`src/rtl/csr_exec_unit_pkg.sv`:
```
// rtl/csr_exec_unit_pkg.sv - shared types and constants for the CSR execution unit
package csr_exec_pkg;

    typedef enum logic [2:0] {
        CSR_RW  = 3'b001,
        CSR_RS  = 3'b010,
        CSR_RC  = 3'b011,
        CSR_RWI = 3'b101,
        CSR_RSI = 3'b110,
        CSR_RCI = 3'b111
    } csr_op_t;

    typedef enum logic [1:0] {
        IDLE  = 2'd0,
        READ  = 2'd1,
        WRITE = 2'd2,
        RESP  = 2'd3
    } csr_exec_state_t;

    // Same encoding as the CSR file's privilege mode type.
    typedef enum logic [1:0] {
        MODE_U = 2'd0,
        MODE_S = 2'd1,
        MODE_M = 2'd3
    } cpu_mode_t;

    localparam int ILLEGAL_INST = 2;

endpackage

```
`src/rtl/csr_exec_unit_if.sv`:
```
// rtl/csr_exec_unit_if.sv - commit-stage request, CSR file ports and writeback response
interface csr_exec_unit_if #(
    parameter int XLEN = 32
);
    logic            in_valid;
    logic            in_ready;
    logic [2:0]      in_funct3;
    logic [11:0]     in_csr;
    logic [4:0]      in_rs1_idx;
    logic [XLEN-1:0] in_rs1_val;
    logic [4:0]      in_rd_idx;
    logic [XLEN-1:0] in_pc;
    logic [31:0]     in_inst;
    logic [1:0]      cpu_mode;
    logic            kill;
    logic [11:0]     csr_raddr;
    logic [XLEN-1:0] csr_rdata;
    logic [11:0]     csr_waddr;
    logic            csr_we;
    logic [XLEN-1:0] csr_wdata;
    logic            out_valid;
    logic            out_ready;
    logic [4:0]      out_rd_idx;
    logic            out_rd_we;
    logic [XLEN-1:0] out_rd_data;
    logic            out_exc;
    logic [XLEN-1:0] out_cause;
    logic [XLEN-1:0] out_tval;
    logic            flush;
    logic [XLEN-1:0] redirect_pc;

    modport slave (
        input  in_valid, in_funct3, in_csr, in_rs1_idx, in_rs1_val, in_rd_idx,
               in_pc, in_inst, cpu_mode, kill, csr_rdata, out_ready,
        output in_ready, csr_raddr, csr_waddr, csr_we, csr_wdata, out_valid,
               out_rd_idx, out_rd_we, out_rd_data, out_exc, out_cause, out_tval,
               flush, redirect_pc
    );

    modport master (
        output in_valid, in_funct3, in_csr, in_rs1_idx, in_rs1_val, in_rd_idx,
               in_pc, in_inst, cpu_mode, kill, csr_rdata, out_ready,
        input  in_ready, csr_raddr, csr_waddr, csr_we, csr_wdata, out_valid,
               out_rd_idx, out_rd_we, out_rd_data, out_exc, out_cause, out_tval,
               flush, redirect_pc
    );
endinterface

```
`src/rtl/csr_exec_unit_alu.sv`:
```
// rtl/csr_exec_unit_alu.sv - read-modify-write value, write request and legality checks
module csr_alu
    import csr_exec_pkg::*;
#(
    parameter int XLEN = 32
) (
    input  logic [2:0]      funct3_i,
    input  logic [11:0]     csr_i,
    input  logic [4:0]      rs1_idx_i,
    input  logic [XLEN-1:0] rs1_val_i,
    input  cpu_mode_t       mode_i,
    input  logic [XLEN-1:0] old_i,
    output logic [XLEN-1:0] new_o,
    output logic            wr_req_o,
    output logic            illegal_o
);
    logic [XLEN-1:0] src;
    logic            bad_op;

    always_comb begin
        src    = funct3_i[2] ? XLEN'(rs1_idx_i) : rs1_val_i;
        new_o  = src;
        bad_op = 1'b0;
        case (funct3_i)
            CSR_RW, CSR_RWI: new_o = src;
            CSR_RS, CSR_RSI: new_o = old_i | src;
            CSR_RC, CSR_RCI: new_o = old_i & ~src;
            default:         bad_op = 1'b1;
        endcase
        // Set/clear with x0 must not write, so read-only CSRs stay readable that way.
        wr_req_o  = (funct3_i[1:0] == 2'b01) || (rs1_idx_i != 5'd0);
        illegal_o = (csr_i[9:8] > mode_i) || ((csr_i[11:10] == 2'b11) && wr_req_o) || bad_op;
    end

endmodule

```
`src/rtl/csr_exec_unit.sv`:
```
// rtl/csr_exec_unit.sv - four-state Zicsr executor between commit stage and CSR file
module csr_exec_unit
    import csr_exec_pkg::*;
#(
    parameter int XLEN          = 32,
    parameter int ILLEGAL_CAUSE = ILLEGAL_INST
) (
    input logic          clk,
    input logic          rst,
    csr_exec_unit_if.slave bus
);
    csr_exec_state_t state_q, state_d;
    logic [2:0]      funct3_q;
    logic [11:0]     csr_q;
    logic [4:0]      rs1_idx_q;
    logic [XLEN-1:0] rs1_val_q;
    logic [4:0]      rd_idx_q;
    logic [31:0]     inst_q;
    cpu_mode_t       mode_q;
    logic [XLEN-1:0] redirect_q;
    logic [XLEN-1:0] old_q;
    logic [XLEN-1:0] new_q;
    logic            wr_req_q;
    logic            illegal_q;

    logic [XLEN-1:0] alu_new;
    logic            alu_wr_req;
    logic            alu_illegal;
    logic            accept;

    csr_alu #(.XLEN(XLEN)) u_alu (
        .funct3_i  (funct3_q),
        .csr_i     (csr_q),
        .rs1_idx_i (rs1_idx_q),
        .rs1_val_i (rs1_val_q),
        .mode_i    (mode_q),
        .old_i     (bus.csr_rdata),
        .new_o     (alu_new),
        .wr_req_o  (alu_wr_req),
        .illegal_o (alu_illegal)
    );

    assign accept = (state_q == IDLE) && bus.in_valid && !bus.kill;

    always_ff @(posedge clk or posedge rst) begin
        if (rst) begin
            state_q    <= IDLE;
            funct3_q   <= '0;
            csr_q      <= '0;
            rs1_idx_q  <= '0;
            rs1_val_q  <= '0;
            rd_idx_q   <= '0;
            inst_q     <= '0;
            mode_q     <= MODE_U;
            redirect_q <= '0;
            old_q      <= '0;
            new_q      <= '0;
            wr_req_q   <= 1'b0;
            illegal_q  <= 1'b0;
        end else begin
            state_q <= state_d;
            if (accept) begin
                funct3_q   <= bus.in_funct3;
                csr_q      <= bus.in_csr;
                rs1_idx_q  <= bus.in_rs1_idx;
                rs1_val_q  <= bus.in_rs1_val;
                rd_idx_q   <= bus.in_rd_idx;
                inst_q     <= bus.in_inst;
                mode_q     <= cpu_mode_t'(bus.cpu_mode);
                redirect_q <= bus.in_pc + XLEN'(4);
            end
            if (state_q == READ) begin
                old_q     <= bus.csr_rdata;
                new_q     <= alu_new;
                wr_req_q  <= alu_wr_req;
                illegal_q <= alu_illegal;
            end
        end
    end

    always_comb begin
        state_d         = state_q;
        bus.in_ready    = 1'b0;
        bus.csr_raddr   = '0;
        bus.csr_waddr   = '0;
        bus.csr_we      = 1'b0;
        bus.csr_wdata   = '0;
        bus.out_valid   = 1'b0;
        bus.out_rd_idx  = '0;
        bus.out_rd_we   = 1'b0;
        bus.out_rd_data = '0;
        bus.out_exc     = 1'b0;
        bus.out_cause   = '0;
        bus.out_tval    = '0;
        bus.flush       = 1'b0;
        bus.redirect_pc = redirect_q;
        case (state_q)
            IDLE: begin
                bus.in_ready = 1'b1;
                if (accept) state_d = READ;
            end
            READ: begin
                bus.csr_raddr = csr_q;
                state_d       = bus.kill ? IDLE : WRITE;
            end
            WRITE: begin
                bus.csr_waddr = csr_q;
                bus.csr_wdata = new_q;
                bus.csr_we    = wr_req_q && !illegal_q && !bus.kill;
                state_d       = bus.kill ? IDLE : RESP;
            end
            RESP: begin
                // kill is ignored here: the CSR write has already landed.
                bus.out_valid   = 1'b1;
                bus.out_rd_idx  = rd_idx_q;
                bus.out_rd_we   = (rd_idx_q != 5'd0) && !illegal_q;
                bus.out_rd_data = old_q;
                bus.out_exc     = illegal_q;
                bus.out_cause   = illegal_q ? XLEN'(ILLEGAL_CAUSE) : '0;
                bus.out_tval    = illegal_q ? XLEN'(inst_q) : '0;
                if (bus.out_ready) begin
                    state_d   = IDLE;
                    bus.flush = !illegal_q;
                end
            end
            default: state_d = IDLE;
        endcase
    end

endmodule
```
`src/flat_wrapper.sv`:
```
// flat-port wrapper written by rule: the top's interface ports become plain ports
module csr_exec_unit_flat import csr_exec_pkg::*;
#(
    parameter int XLEN          = 32,
    parameter int ILLEGAL_CAUSE = ILLEGAL_INST
)
  (clk, rst, bus_in_valid, bus_in_funct3, bus_in_csr, bus_in_rs1_idx, bus_in_rs1_val, bus_in_rd_idx, bus_in_pc, bus_in_inst, bus_cpu_mode, bus_kill, bus_csr_rdata, bus_out_ready, bus_in_ready, bus_csr_raddr, bus_csr_waddr, bus_csr_we, bus_csr_wdata, bus_out_valid, bus_out_rd_idx, bus_out_rd_we, bus_out_rd_data, bus_out_exc, bus_out_cause, bus_out_tval, bus_flush, bus_redirect_pc);
  csr_exec_unit_if #(.XLEN(XLEN)) bus_i ();
  input logic clk;
  input logic rst;
  input wire logic [$bits(bus_i.in_valid)-1:0] bus_in_valid;
  input wire logic [$bits(bus_i.in_funct3)-1:0] bus_in_funct3;
  input wire logic [$bits(bus_i.in_csr)-1:0] bus_in_csr;
  input wire logic [$bits(bus_i.in_rs1_idx)-1:0] bus_in_rs1_idx;
  input wire logic [$bits(bus_i.in_rs1_val)-1:0] bus_in_rs1_val;
  input wire logic [$bits(bus_i.in_rd_idx)-1:0] bus_in_rd_idx;
  input wire logic [$bits(bus_i.in_pc)-1:0] bus_in_pc;
  input wire logic [$bits(bus_i.in_inst)-1:0] bus_in_inst;
  input wire logic [$bits(bus_i.cpu_mode)-1:0] bus_cpu_mode;
  input wire logic [$bits(bus_i.kill)-1:0] bus_kill;
  input wire logic [$bits(bus_i.csr_rdata)-1:0] bus_csr_rdata;
  input wire logic [$bits(bus_i.out_ready)-1:0] bus_out_ready;
  output wire logic [$bits(bus_i.in_ready)-1:0] bus_in_ready;
  output wire logic [$bits(bus_i.csr_raddr)-1:0] bus_csr_raddr;
  output wire logic [$bits(bus_i.csr_waddr)-1:0] bus_csr_waddr;
  output wire logic [$bits(bus_i.csr_we)-1:0] bus_csr_we;
  output wire logic [$bits(bus_i.csr_wdata)-1:0] bus_csr_wdata;
  output wire logic [$bits(bus_i.out_valid)-1:0] bus_out_valid;
  output wire logic [$bits(bus_i.out_rd_idx)-1:0] bus_out_rd_idx;
  output wire logic [$bits(bus_i.out_rd_we)-1:0] bus_out_rd_we;
  output wire logic [$bits(bus_i.out_rd_data)-1:0] bus_out_rd_data;
  output wire logic [$bits(bus_i.out_exc)-1:0] bus_out_exc;
  output wire logic [$bits(bus_i.out_cause)-1:0] bus_out_cause;
  output wire logic [$bits(bus_i.out_tval)-1:0] bus_out_tval;
  output wire logic [$bits(bus_i.flush)-1:0] bus_flush;
  output wire logic [$bits(bus_i.redirect_pc)-1:0] bus_redirect_pc;
  assign bus_i.in_valid = bus_in_valid;
  assign bus_i.in_funct3 = bus_in_funct3;
  assign bus_i.in_csr = bus_in_csr;
  assign bus_i.in_rs1_idx = bus_in_rs1_idx;
  assign bus_i.in_rs1_val = bus_in_rs1_val;
  assign bus_i.in_rd_idx = bus_in_rd_idx;
  assign bus_i.in_pc = bus_in_pc;
  assign bus_i.in_inst = bus_in_inst;
  assign bus_i.cpu_mode = bus_cpu_mode;
  assign bus_i.kill = bus_kill;
  assign bus_i.csr_rdata = bus_csr_rdata;
  assign bus_i.out_ready = bus_out_ready;
  assign bus_in_ready = bus_i.in_ready;
  assign bus_csr_raddr = bus_i.csr_raddr;
  assign bus_csr_waddr = bus_i.csr_waddr;
  assign bus_csr_we = bus_i.csr_we;
  assign bus_csr_wdata = bus_i.csr_wdata;
  assign bus_out_valid = bus_i.out_valid;
  assign bus_out_rd_idx = bus_i.out_rd_idx;
  assign bus_out_rd_we = bus_i.out_rd_we;
  assign bus_out_rd_data = bus_i.out_rd_data;
  assign bus_out_exc = bus_i.out_exc;
  assign bus_out_cause = bus_i.out_cause;
  assign bus_out_tval = bus_i.out_tval;
  assign bus_flush = bus_i.flush;
  assign bus_redirect_pc = bus_i.redirect_pc;
  csr_exec_unit #(.XLEN(XLEN), .ILLEGAL_CAUSE(ILLEGAL_CAUSE)) u_core (.clk(clk), .rst(rst), .bus(bus_i));
endmodule
```
`config.mk`:
```
export PLATFORM = ihp-sg13g2
export DESIGN_NAME = csr_exec_unit_flat
export DESIGN_NICKNAME = d
export VERILOG_FILES = /design/src/rtl/csr_exec_unit_pkg.sv /design/src/rtl/csr_exec_unit_if.sv /design/src/rtl/csr_exec_unit_alu.sv /design/src/rtl/csr_exec_unit.sv /design/src/flat_wrapper.sv
export SDC_FILE = /design/constraint.sdc
export NUM_CORES = 1
export LEC_CHECK = 0
export BUFFER_PORTS_ARGS = -buffer_cell sg13g2_buf_4
export CORE_MARGIN = 20
export CORE_UTILIZATION = 35
export CTS_BUF_LIST = sg13g2_buf_4 sg13g2_buf_8
export CTS_CLUSTER_SIZE = 6
export DETAILED_ROUTE_END_ITERATION = 12
export GPL_TIMING_DRIVEN = 0
export SLEW_MARGIN = 0
export SYNTH_ARGS = -nofsm -noshare
export SYNTH_HDL_FRONTEND = slang
export SYNTH_HIERARCHICAL = 1
export SYNTH_SLANG_ARGS = --single-unit
```
`constraint.sdc`:
```
create_clock -name clk -period 4.2 [get_ports clk]
set_clock_uncertainty 0.2 [all_clocks]
set_input_delay 0.84 -clock clk [delete_from_list [all_inputs] [get_ports clk]]
set_output_delay 0.84 -clock clk [all_outputs]
set_load 0.1 [all_outputs]
```
### Yosys cells after proc, flatten, opt, wreduce, memory -nomap -nowiden

Index checks and enable logic that the tools add are counted.

* add/sub/neg operators: 1
* eq/ne operators: 13
* multiplexer cells: 24
* order comparisons: 1
* bitwise gates (word level): 3
* reductions and logical operators: 18

Operator list (count)
* $mux 32: 6
* $pmux 32 s2: 1
* $add 32x3->32 const B: 1
* $and 32x32->32: 1
* $not 32->32: 1
* $or 32x32->32: 1
* $mux 12: 2
* $mux 2: 5
* $reduce_bool 5->1: 2
* $eq 3x3->1 const B: 3
* $mux 1: 8
* $pmux 2 s4: 1
* $eq 2x2->1 const B: 3
* $eq 3x2->1 const B: 2
* $logic_and 1x1->1: 6
* $reduce_or 6->1: 1
* $mux 5: 1
* $eq 2x1->1 const B: 2
* $reduce_or 2->1: 2
* $eq 3x1->1 const B: 1
* $logic_or 1x1->1: 3
* $gt 2x2->1: 1
* $logic_not 1->1: 2
* $logic_not 2->1: 1
* 3 further kinds: 3

* flip-flop bits (word level): 191
* bits of input ports: 160
* logic and storage cells: 73
* output and inout bits: 195

### Longest topological paths before layout

Gate-level depths: netlist (run 1).

* word-level depth: 5
* depth in mapped cells: 8
* depth with buffers taken out: 5

### Cells and area by module

Netlist (run 1), hierarchy kept.

Modules (own cells, without submodules)
* csr_exec_unit: area an instance 15623.8 um^2, instances 1, seq. area each 9356.9 um^2, cells each 714
* csr_alu: area an instance 1378.9 um^2, instances 1, seq. area each 0.0 um^2, cells each 150

### Least setup slack after synthesis (run 1)

No wires, ideal clock.

* path type: input port to output port
* start point: input bus_out_ready
* end point: output bus_flush
* data required time: 3.160 ns
* stages on the path: 2
* arrival: 1.797 ns
* buffers on the path: 0
* slack: 1.363 ns
* cells stage by stage: inv_1 nor3_1

* word-level cells in the longest chain between the ends: 2

RTL lines
* start: declaration: line flat_wrapper.sv:22 `input wire logic [$bits(bus_i.out_ready)-1:0] bus_out_ready;`
* $mux 1: line csr_exec_unit.sv:121 `if (bus.out_ready) begin`
* $mux 1: line csr_exec_unit.sv:97 `case (state_q)`
* end: declaration: line flat_wrapper.sv:35 `output wire logic [$bits(bus_i.flush)-1:0] bus_flush;`

No other way between the ends.

### Worst setup path after layout (run 1)

* start point: register u_core.state_q[0]
* end point: output bus_csr_raddr[10]

* word-level cells in the longest chain between the ends: 2

RTL lines
* start: declaration: line csr_exec_unit.sv:12 `csr_exec_state_t state_q, state_d;`
* start signal: assignment: line csr_exec_unit.sv:61 `state_q <= state_d;`
* $eq 2x1->1: line csr_exec_unit.sv:97
* $mux 12: line csr_exec_unit.sv:97
* end: declaration: line flat_wrapper.sv:24 `output wire logic [$bits(bus_i.csr_raddr)-1:0] bus_csr_raddr;`

No other way between the ends.

==> results of run 1 <==
through the flow:
stage | instance area (sq um) | instances | power, mW | setup WS, ps | utilization, %
2_1_floorplan | 17220 | 894 | 4.827 | 1306 | -
3_3_place_gp | 21880 | 1215 | 5.366 | 467.0 | 46.20
3_5_place_dp | 22470 | 1296 | 5.417 | 1184 | 47.44
4_1_cts | 23630 | 1346 | 6.817 | 835.1 | 49.89
5_1_grt | 23630 | 1346 | 7.043 | 674.4 | 49.89
6_report | 23630 | 1346 | 6.780 | 963.5 | 49.89
placed cells by master (no fill, tap or decap), types with 17 or more instances in the layout:
cell      count
and2_1      129
buf_1       145
buf_2        17
buf_4       323
buf_8        54
dfrbpq_1    191
mux2_1      166
nand2_1     102
nand3_1      17
nor2b_1      32
o21ai_1      63
tielo        31
xor2_1       21
worst register-to-register path, stage delays in order, from the launching register on:
cell	delay (ps)
dfrbpq_1	170
buf_2	80
buf_1	140
nor2b_1	130
buf_1	190
buf_2	180
buf_1	250
buf_2	180
buf_1	240
mux2_1	220
kinds of logic (layout without fill, tap and decap cells):
| family | count (synthesis) | after routing | share of synthesized area (%) |
|---|---|---|---|
| flops | 191 | 191 | 55.03 |
| buf+inv | 93 | 545 | 4.898 |
| mux | 166 | 166 | 17.71 |
| compound gates | 65 | 65 | 3.489 |
| simple gates | 319 | 319 | 16.35 |
| other cells | 1 | 31 | 0.04268 |
| xor+xnor | 29 | 29 | 2.476 |
area by class of cell:
class | instances | share of cell area [%]
repair buffers | 402 | 22.21
multi-input cells | 579 | 28.80
clock inverters | 1 | 0.02303
tie cells | 31 | 0.9521
inverters | 4 | 0.09982
plain buffers | 89 | 3.432
flip-flops and latches | 191 | 39.60
clock buffers | 49 | 4.891
layer usage:
metal   vias up  wire length [um]
Metal5        -                 0
Metal3       40             24180
Metal2     3457             23450
Metal4        0               175
Metal1     3955                 -
worst min-delay path by stage:
stage	slack (ps)	cells past startpoint	to	start
final	80	2	u_core/bus.redirect_pc[30]$_DFFE_PP0P_	u_core/bus.redirect_pc[30]$_DFFE_PP0P_
after global routing	100	2	u_core/bus.redirect_pc[30]$_DFFE_PP0P_	u_core/bus.redirect_pc[30]$_DFFE_PP0P_
after CTS	90	2	u_core/bus.redirect_pc[30]$_DFFE_PP0P_	u_core/bus.redirect_pc[30]$_DFFE_PP0P_
after detailed placement	80	2	u_core/bus.redirect_pc[30]$_DFFE_PP0P_	u_core/bus.redirect_pc[30]$_DFFE_PP0P_
after global placement	70	2	u_core/bus.redirect_pc[3]$_DFFE_PP0P_	u_core/bus.redirect_pc[3]$_DFFE_PP0P_
after floorplan	100	1	u_core/rs1_val_q[10]$_DFFE_PP0P_	u_core/rs1_val_q[10]$_DFFE_PP0P_
registers in the layout, summed over array words and instances (netlist names):
register                count
u_core/funct3_q             3
u_core/rs1_val_q           32
u_core/state_q              2
u_core/rd_idx_q             5
u_core/bus.redirect_pc     32
u_core/new_q               32
u_core/inst_q              32
u_core/illegal_q            1
u_core/rs1_idx_q            5
u_core/old_q               32
u_core/csr_q               12
u_core/mode_q               2
u_core/wr_req_q             1
power by group:
part	switching [mW]	internal, mW
Sequential	0.221	3.27
Clock	0.535	0.856
Combinational	1.13	0.760
Total	1.89	4.89
==> results_dict.tcl, run 1 <==
set metrics [dict create \
    ys.flop_type "dfrbpq_1" \
    gp_congestion 0.6299 \
    setup_viol 0 \
    crit_start "u_core/state_q[0]$_DFFE_PP0P_" \
    die_width_um 260.4 \
    crit_path_end_kind "output pin" \
    fin_crit_sh_pct 77.06 \
    htree_levels 5 \
    max_cap_violations 0 \
    synth_top_area_share_pct 55.03 \
    worstSetupPathType "register to output pin" \
    track_usage_pct 9.204 \
    cp_slowest_cell "buf_1" \
    path_buf_inv 8 \
    wl_mm 47.80 \
    postCtsSetupBuffers 0 \
    rsz0062_at_grt "no" \
    fillers 2670 \
    fin_nets 1507 \
    drive_above_1_share_pct 29.87 \
    hold_buffers 0 \
    synth_top_cell_by_area "dfrbpq_1" \
    finalHoldViolations 0 \
    seqCellArea_sq_mm 0.009357 \
    cts_buffers 49 \
    grt_max_degree 17 \
    grt_util_metal4_pct 0 \
    grt_antenna_before_repair 0 \
    clk_pin_slew_worst_paths_ps 30 \
    finalSetupTns_ps 0 \
    hold_slack_ps 84.84 \
    slew_headroom_pct 85.41 \
    cts_tree "done" \
    synth.area.top_cells "dfrbpq_1 (55%), mux2_1 (18%), and2_1 (6.9%)" \
    grt_pass1_vias 8337 \
    drt_iter0_drc 274 \
    die_h_um 260.4 \
    r2r_slack_ps 2100 \
    critPathCapture "bus_csr_raddr[10]" \
    leakagePower_nw 1681 \
    drv_fanout 1 \
    synthesis.area_sq_mm 0.01700 \
    antenna_left 0 \
    use_metal2_pct 20.39 \
    vias 7452 \
    area_delta_synth_final_pct 38.98 \
    fmax_mhz 309.0 \
    cts_repair_resize_count 0 \
    io_pins 355 \
    clockBufferDepth 3 \
    vdd_ir_drop_max_v 0.003369 \
    drv_slew 0 \
    period_minus_slack_ps 3237 \
    startpoint_type "register" \
    yosys_warnings 5 \
    tightest_slew_ps 365.9 \
    ys_seq_area_share_pct 55.03 \
    grt_pass1_wl_mm 68.75 \
    power.density_mw_per_mm2 286.9 \
    metal3_usage_pct 16.71 \
    grt.overflow.total 0 \
    path_depth 10 \
    clock_sinks 191 \
    status "finished with violations" \
    cts-root-buf "buf_8" \
    drc 0 \
    diodes 0 \
    ys_top_cells_by_count "dfrbpq_1 (191), mux2_1 (166), and2_1 (129), nand2_1 (102), buf_1 (64)" \
    wire_per_inst_um 35.51 \
    worstPathRequired_ps 3160 \
    hp-class "register to register" \
    grt_busiest_layer "Metal2" \
    io_buffers 321 \
    start_util_pct 35.90 \
    die_area_sq_mm 0.06781 \
    synth_cell_type_count 30 \
    r2r_cells 9 \
    clk_latency_ps 310 \
    place_hpwl_mm 39.77 \
    max_stage_delay_ps 250 \
    ys_seq_elements 191 \
    num_rows 57 \
    via_per_inst 5.536 \
    cp_max_fo 8 \
    crit_chain "buf_2 -> buf_1 -> nor2b_1 -> buf_1 -> buf_2 -> buf_1 -> buf_1 -> buf_1 -> and2_1 -> buf_4" \
    drtPass1Iterations 4 \
    r2r_end "u_core/old_q[16]$_DFFE_PP0P_" \
    crit_path_frequent_cell "buf_1" \
    core_sq_mm 0.04737 \
    violations "max-fanout violations" \
    synth.avg_cell_area_sq_um 19.68 \
    syn_inst 864 \
    crit_arrival_ps 2200 \
    crit_family "buffers and inverters" \
    synth.most_common_cell "dfrbpq_1" \
    n_tap_cell 0 \
    multiInputGateArea_sq_mm 0.006806 \
    rr_startpoint "u_core/state_q[0]$_DFFE_PP0P_" \
]
(Power assumes the default switching activity.)
==> inputs of run 2 (changes only) <==
==> constraint.sdc (replaced) <==
create_clock -name clk -period 2.9 [get_ports clk]
set_clock_uncertainty 0.2 [all_clocks]
set_input_delay 0.58 -clock clk [delete_from_list [all_inputs] [get_ports clk]]
set_output_delay 0.58 -clock clk [all_outputs]
set_load 0.1 [all_outputs]
==> run 2 against run 1 <==
Effect of this change:
- the flow still finishes with violations (max-fanout violations)
- sequential power grew 45%
- total power grew 45%
- via count shrank 0.20%
- critical path type unchanged
- highest routed layer unchanged
- non-clock buffer count is the same
==> results_dict.tcl, run 2 (synthesis results as in run 1) <==
set metrics [dict create \
    drc 0 \
    final_common_cell "buf_4" \
    via_per_inst 5.525 \
    io_pins 355 \
    hp-class "register to register" \
    fmax_mhz 376.3 \
    grt_pass1_wl_mm 68.75 \
    clock_sinks 191 \
    seqCellArea_sq_mm 0.009357 \
    finalHoldViolations 0 \
    drv_slew 0 \
    n_tap_cell 0 \
    num_rows 57 \
    tightest_slew_ps 366.0 \
    status "finished with violations" \
    metal3_usage_pct 16.71 \
    crit_arrival_ps 1880 \
    slew_headroom_pct 85.40 \
    die_h_um 260.4 \
    antenna_left 0 \
    setup_viol 0 \
    grt_antenna_before_repair 0 \
    core_sq_mm 0.04737 \
    start_util_pct 35.90 \
    violations "max-fanout violations" \
    grt_busiest_layer "Metal2" \
    area_delta_synth_final_pct 39.08 \
    finalSetupTns_ps 0 \
    drt_iter0_drc 249 \
    grt_pass1_vias 8337 \
    worstSetupPathType "register to output pin" \
    use_metal2_pct 20.39 \
    grt.overflow.total 0 \
    clockBufferDepth 3 \
    startpoint_type "register" \
    numPlacedInstances 1296 \
    wire_per_inst_um 35.55 \
    fin_crit_sh_pct 91.63 \
    die_area_sq_mm 0.06781 \
    gp_congestion 0.6299 \
    htree_levels 5 \
    max_cap_violations 0 \
    grt_max_degree 17 \
    clk_latency_ps 310 \
    crit_path_end_kind "output pin" \
    wl_mm 47.85 \
    layout.cells.non_filler 1346 \
    drive_above_1_share_pct 30.31 \
    diodes 0 \
    die_width_um 260.4 \
    power.density_mw_per_mm2 415.4 \
    vdd_ir_drop_max_v 0.004875 \
    cts_tree "done" \
    drtPass1Iterations 4 \
    io_buffers 321 \
    clk_pin_slew_worst_paths_ps 30 \
    worstPathRequired_ps 2120 \
    finalPower_mw 9.823 \
    rsz0062_at_grt "no" \
    period_minus_slack_ps 2657 \
    cts_buffers 49 \
    postCtsSetupBuffers 0 \
    multiInputGateArea_sq_mm 0.006806 \
    grt_util_metal4_pct 0 \
    fillers 2670 \
    cts-root-buf "buf_8" \
    fin_nets 1507 \
    track_usage_pct 9.204 \
    leakagePower_nw 1681 \
    drv_fanout 1 \
    place_hpwl_mm 39.77 \
    vias 7437 \
    hold_slack_ps 84.86 \
    utilization_pct 49.92 \
    cp_max_fo 8 \
    mostFrequentLayoutCells "buf_4 (324), dfrbpq_1 (191), mux2_1 (166)" \
]
run 2: metrics by stage:
stage	worst slack (ps)	instance area [sq um]
finish	242.7	23650
global route	41.67	23650
CTS	7.230	23630
detailed placement	144.3	22470
global placement	-573.0	21880
floorplan	265.8	17220
run 2: layer usage:
metal   part of all wire, %  routed length [um]  vias up
Metal5                    0                   0        -
Metal4                 0.26                 123        0
Metal3                   51               24210       35
Metal2                   49               23520     3451
Metal1                    -                   -     3951
run 2: layout make-up:
type | count | area share [%]
Sequential cell | 191 | 39.57
Multi-Input combinational cell | 579 | 28.78
Timing Repair Buffer | 402 | 22.24
Clock buffer | 49 | 4.888
Buffer | 89 | 3.445
Tie cell | 31 | 0.9514
Inverter | 4 | 0.09975
Clock inverter | 1 | 0.02302
run 2: worst max-delay path: stages, from the launching register on:
cell and delay, ps:
dfrbpq_1 170, buf_2 80, buf_1 140, nor2b_1 130, buf_2 140, buf_2 150, buf_2 170, buf_2 150
buf_4 150, and2_1 110, buf_4 170
run 2: path summary, 6_finish.rpt:
path,from,to,slack [ps],cells after the start
worst max-delay path,u_core/state_q[0]$_DFFE_PP0P_,bus_csr_raddr[10],240,10
worst min-delay path,u_core/bus.redirect_pc[30]$_DFFE_PP0P_,u_core/bus.redirect_pc[30]$_DFFE_PP0P_,80,2
worst max register to register,u_core/state_q[0]$_DFFE_PP0P_,u_core/inst_q[4]$_DFFE_PP0P_,960,9
worst min register to register,u_core/bus.redirect_pc[30]$_DFFE_PP0P_,u_core/bus.redirect_pc[30]$_DFFE_PP0P_,80,2
max in group asynchronous,rst,u_core/bus.redirect_pc[16]$_DFFE_PP0P_,940,8
min in group asynchronous,rst,u_core/rs1_val_q[3]$_DFFE_PP0P_,600,4
run 2: report_power, final:
part | total (mW) | switching, mW | internal, mW
combinational | 2.75 | 1.64 | 1.10
clock | 2.02 | 0.775 | 1.24
sequential | 5.06 | 0.320 | 4.74
total | 9.82 | 2.74 | 7.08
run 2: what timing repair did:
action | in CTS | in global routing
gates resized for setup | 2 | 5
hold buffers | 0 | 0
endpoints found under the setup margin | 8 | 32
==> inputs of run 3 (changes only) <==
--- a/config.mk
+++ b/config.mk
@@ -5,6 +5,7 @@
 export SDC_FILE = /design/constraint.sdc
 export NUM_CORES = 1
 export LEC_CHECK = 0
+export ABC_AREA = 1
 export BUFFER_PORTS_ARGS = -buffer_cell sg13g2_buf_4
 export CORE_MARGIN = 20
 export CORE_UTILIZATION = 35
==> constraint.sdc (replaced) <==
create_clock -name clk -period 2.7 [get_ports clk]
set_clock_uncertainty 0.2 [all_clocks]
set_input_delay 0.54 -clock clk [delete_from_list [all_inputs] [get_ports clk]]
set_output_delay 0.54 -clock clk [all_outputs]
set_load 0.1 [all_outputs]
==> run 3 against run 2 <==
Effect of this change:
- the run still ends with max-fanout violations unresolved
- highest routed layer unchanged
- clock-buffer cell count unchanged
- core utilization up 0.11 points
- critical path depth up 9
- global-route usage up 0.25 points
- setup slack worse by 92 ps
- sequential share of layout area up 0.088 points
- clock power up 8%
- sequential power up 19%
- total power up 42%
- sequential cell count unchanged
- synthesized cell count up 16%
- wire length up 1.6%
- critical endpoint is now u_core/bus.redirect_pc[30]$_DFFE_PP0P_
==> results_dict.tcl, run 3 <==
set metrics [dict create \
    ys_seq_elements 191 \
    cts-root-buf "buf_8" \
    violations "max-fanout violations" \
    cp_max_fo 5 \
    ys.flop_type "dfrbpq_1" \
    layout.cells.non_filler 1503 \
    fmax_mhz 392.3 \
    grt_pass1_vias 8976 \
    wire_per_inst_um 32.36 \
    finalHoldViolations 0 \
    vias 8275 \
    htree_levels 5 \
    fin_crit_sh_pct 94.40 \
    placed_cell_area_sq_mm 0.02235 \
    setup_viol 0 \
    power.density_mw_per_mm2 590.9 \
    slew_headroom_pct 85.80 \
    hp-class "register to register" \
    clock_sinks 191 \
    crit_family "simple AND/OR/NAND/NOR gates" \
    dp_slack_ps -488.5 \
    synth.area.top_cells "dfrbpq_1 (56%), mux2_1 (10%), nor2_1 (6.4%)" \
    period_minus_slack_ps 2549 \
    drive_above_1_share_pct 26.61 \
    hold_buffers 0 \
    finalPower_mw 13.94 \
    clk_latency_ps 310 \
    utilization_pct 50.03 \
    grt_pass1_wl_mm 70.99 \
    hold_slack_ps 88.31 \
    max_stage_delay_ps 160 \
    place_hpwl_mm 40.36 \
    clk_pin_slew_worst_paths_ps 30 \
    die_width_um 259.2 \
    grt.overflow.total 0 \
    final_common_cell "buf_4" \
    wl_metal4_um 657 \
    antenna_left 0 \
    finalSetupTns_ps 0 \
    synth.avg_cell_area_sq_um 16.75 \
    leakagePower_nw 1653 \
    route.metal3.wl_mm 22.54 \
    cts_repair_resize_count 0 \
    drtPass1Iterations 4 \
    area_delta_synth_final_pct 40.27 \
    gp_congestion 0.6129 \
    via_per_inst 5.506 \
    track_usage_pct 9.453 \
    syn_inst 1004 \
    drc 0 \
    yosys_warnings 5 \
    wl_metal2_mm 25.44 \
    synth-xor-area-share_pct 0.7766 \
    rsz0062_at_grt "no" \
    fin_area_sq_mm 0.02359 \
    die_h_um 259.2 \
    n_tap_cell 0 \
    synth_top_cell_by_area "dfrbpq_1" \
    diodes 0 \
    wl_mm 48.63 \
    path_buf_inv 5 \
    startpoint_type "primary input" \
    die_area_sq_mm 0.06720 \
    io_buffers 323 \
    cp_slowest_cell "nor3_2" \
    fin_nets 1664 \
    status "finished with violations" \
    worstSetupPathType "primary input to register" \
    grt_antenna_before_repair 0 \
    crit_path_end_kind "register" \
    crit_arrival_ps 2530 \
    drv_slew 0 \
    grt_max_degree 17 \
    synth_cell_type_count 28 \
    drt_iter0_drc 425 \
    synth_mux_area_share_pct 10.14 \
    synth_comb_area_leader "simple AND/OR/NAND/NOR gates" \
    mostFrequentLayoutCells "buf_4 (324), dfrbpq_1 (191), buf_1 (167)" \
    worstPathRequired_ps 2680 \
    clockBufferDepth 3 \
    synth_top_area_share_pct 55.63 \
    drv_fanout 1 \
    cts_tree "done" \
    cts_buffers 49 \
    synth-compound-area-share_pct 7.788 \
    num_rows 57 \
    vdd_ir_drop_max_v 0.01338 \
    start_util_pct 35.67 \
    numPlacedInstances 1443 \
    synthSimpleGateAreaFrac_pct 17.23 \
    ys_top_cells_by_count "dfrbpq_1 (191), nor2_1 (149), inv_1 (118), mux2_1 (94), nand2_1 (92)" \
    tightest_slew_ps 356.1 \
    core_sq_mm 0.04716 \
    io_pins 355 \
    synth.most_common_cell "dfrbpq_1" \
    ys_seq_area_share_pct 55.63 \
    synthesis.area_sq_mm 0.01682 \
    crit_chain "buf_4 -> nand2_2 -> nor3_2 -> nand4_1 -> buf_2 -> nor3_2 -> nand4_1 -> buf_2 -> nor3_2 -> nand4_1 -> buf_2 -> nor3_2 -> nand4_1 -> buf_2 -> nor2_2 -> nand2b_2 -> nand2b_2 -> nand3_1 -> o21ai_1" \
    setup_ws_ps 151.1 \
    max_cap_violations 0 \
]
==> run 3: cell count changes after synthesis, moves of 24 or more <==
| cell | before | now |
|---|---|---|
| a21oi_1 | 1 | 69 |
| and2_1 | 129 | 0 |
| inv_1 | 4 | 118 |
| mux2_1 | 166 | 94 |
| nand3_1 | 17 | 41 |
| nor2_1 | 9 | 149 |
==> run 3: layout make-up <==
cell class,instances,area [sq um]
clock inverters,1,5.443
fillers,2730,23570
plain buffers,85,742.1
tie cells,31,225.0
clock buffers,49,1156
multi-input cells,607,6044
inverters,120,673.1
repair buffers,419,5392
flip-flops and latches,191,9357
==> run 3: worst reg2reg max path, stage delays in order (launching register included) <==
cell and delay, ps:
dfrbpq_1 190, inv_1 50, nor2_1 210, buf_1 190, buf_1 240, buf_1 170, buf_1 240, nand2_1 180
o21ai_1 60
==> run 3: layer usage <==
layer   share of wire [%]  track usage (%)
Metal5                  0                0
Metal4                1.4                0
Metal3                 46            15.80
Metal2                 52            22.71
==> run 3: cells by family after synthesis <==
kind of cell,count (synthesis)
xor gates and xnor gates,9
muxes,94
DFF,191
and+or+nand+nor,360
other,1
AOI/OAI and AO/OA,144
buffers and inverters,205
==> run 3: worst paths after layout <==
kind	to	cells after the start	slack [ps]	from
max reg2reg	u_core/wr_req_q$_DFFE_PP0P_	8	840	u_core/state_q[0]$_DFFE_PP0P_
min	u_core/inst_q[11]$_DFFE_PP0P_	2	90	u_core/inst_q[11]$_DFFE_PP0P_
max in group asynchronous	u_core/new_q[17]$_DFFE_PP0P_	6	1070	rst
min in group asynchronous	u_core/rs1_val_q[26]$_DFFE_PP0P_	3	410	rst
max	u_core/bus.redirect_pc[30]$_DFFE_PP0P_	19	150	bus_in_pc[3]
min reg2reg	u_core/inst_q[11]$_DFFE_PP0P_	2	90	u_core/inst_q[11]$_DFFE_PP0P_
==> run 3: repair_timing <==
item | in CTS | in global routing
setup buffers | 3 | 7
pin swaps | 3 | 3
setup endpoints to repair | 5 | 6
==> run 3: power by group <==
part           switching [mW]  internal, mW
combinational            3.75          1.96
clock                   0.848          1.33
sequential              0.384          5.66
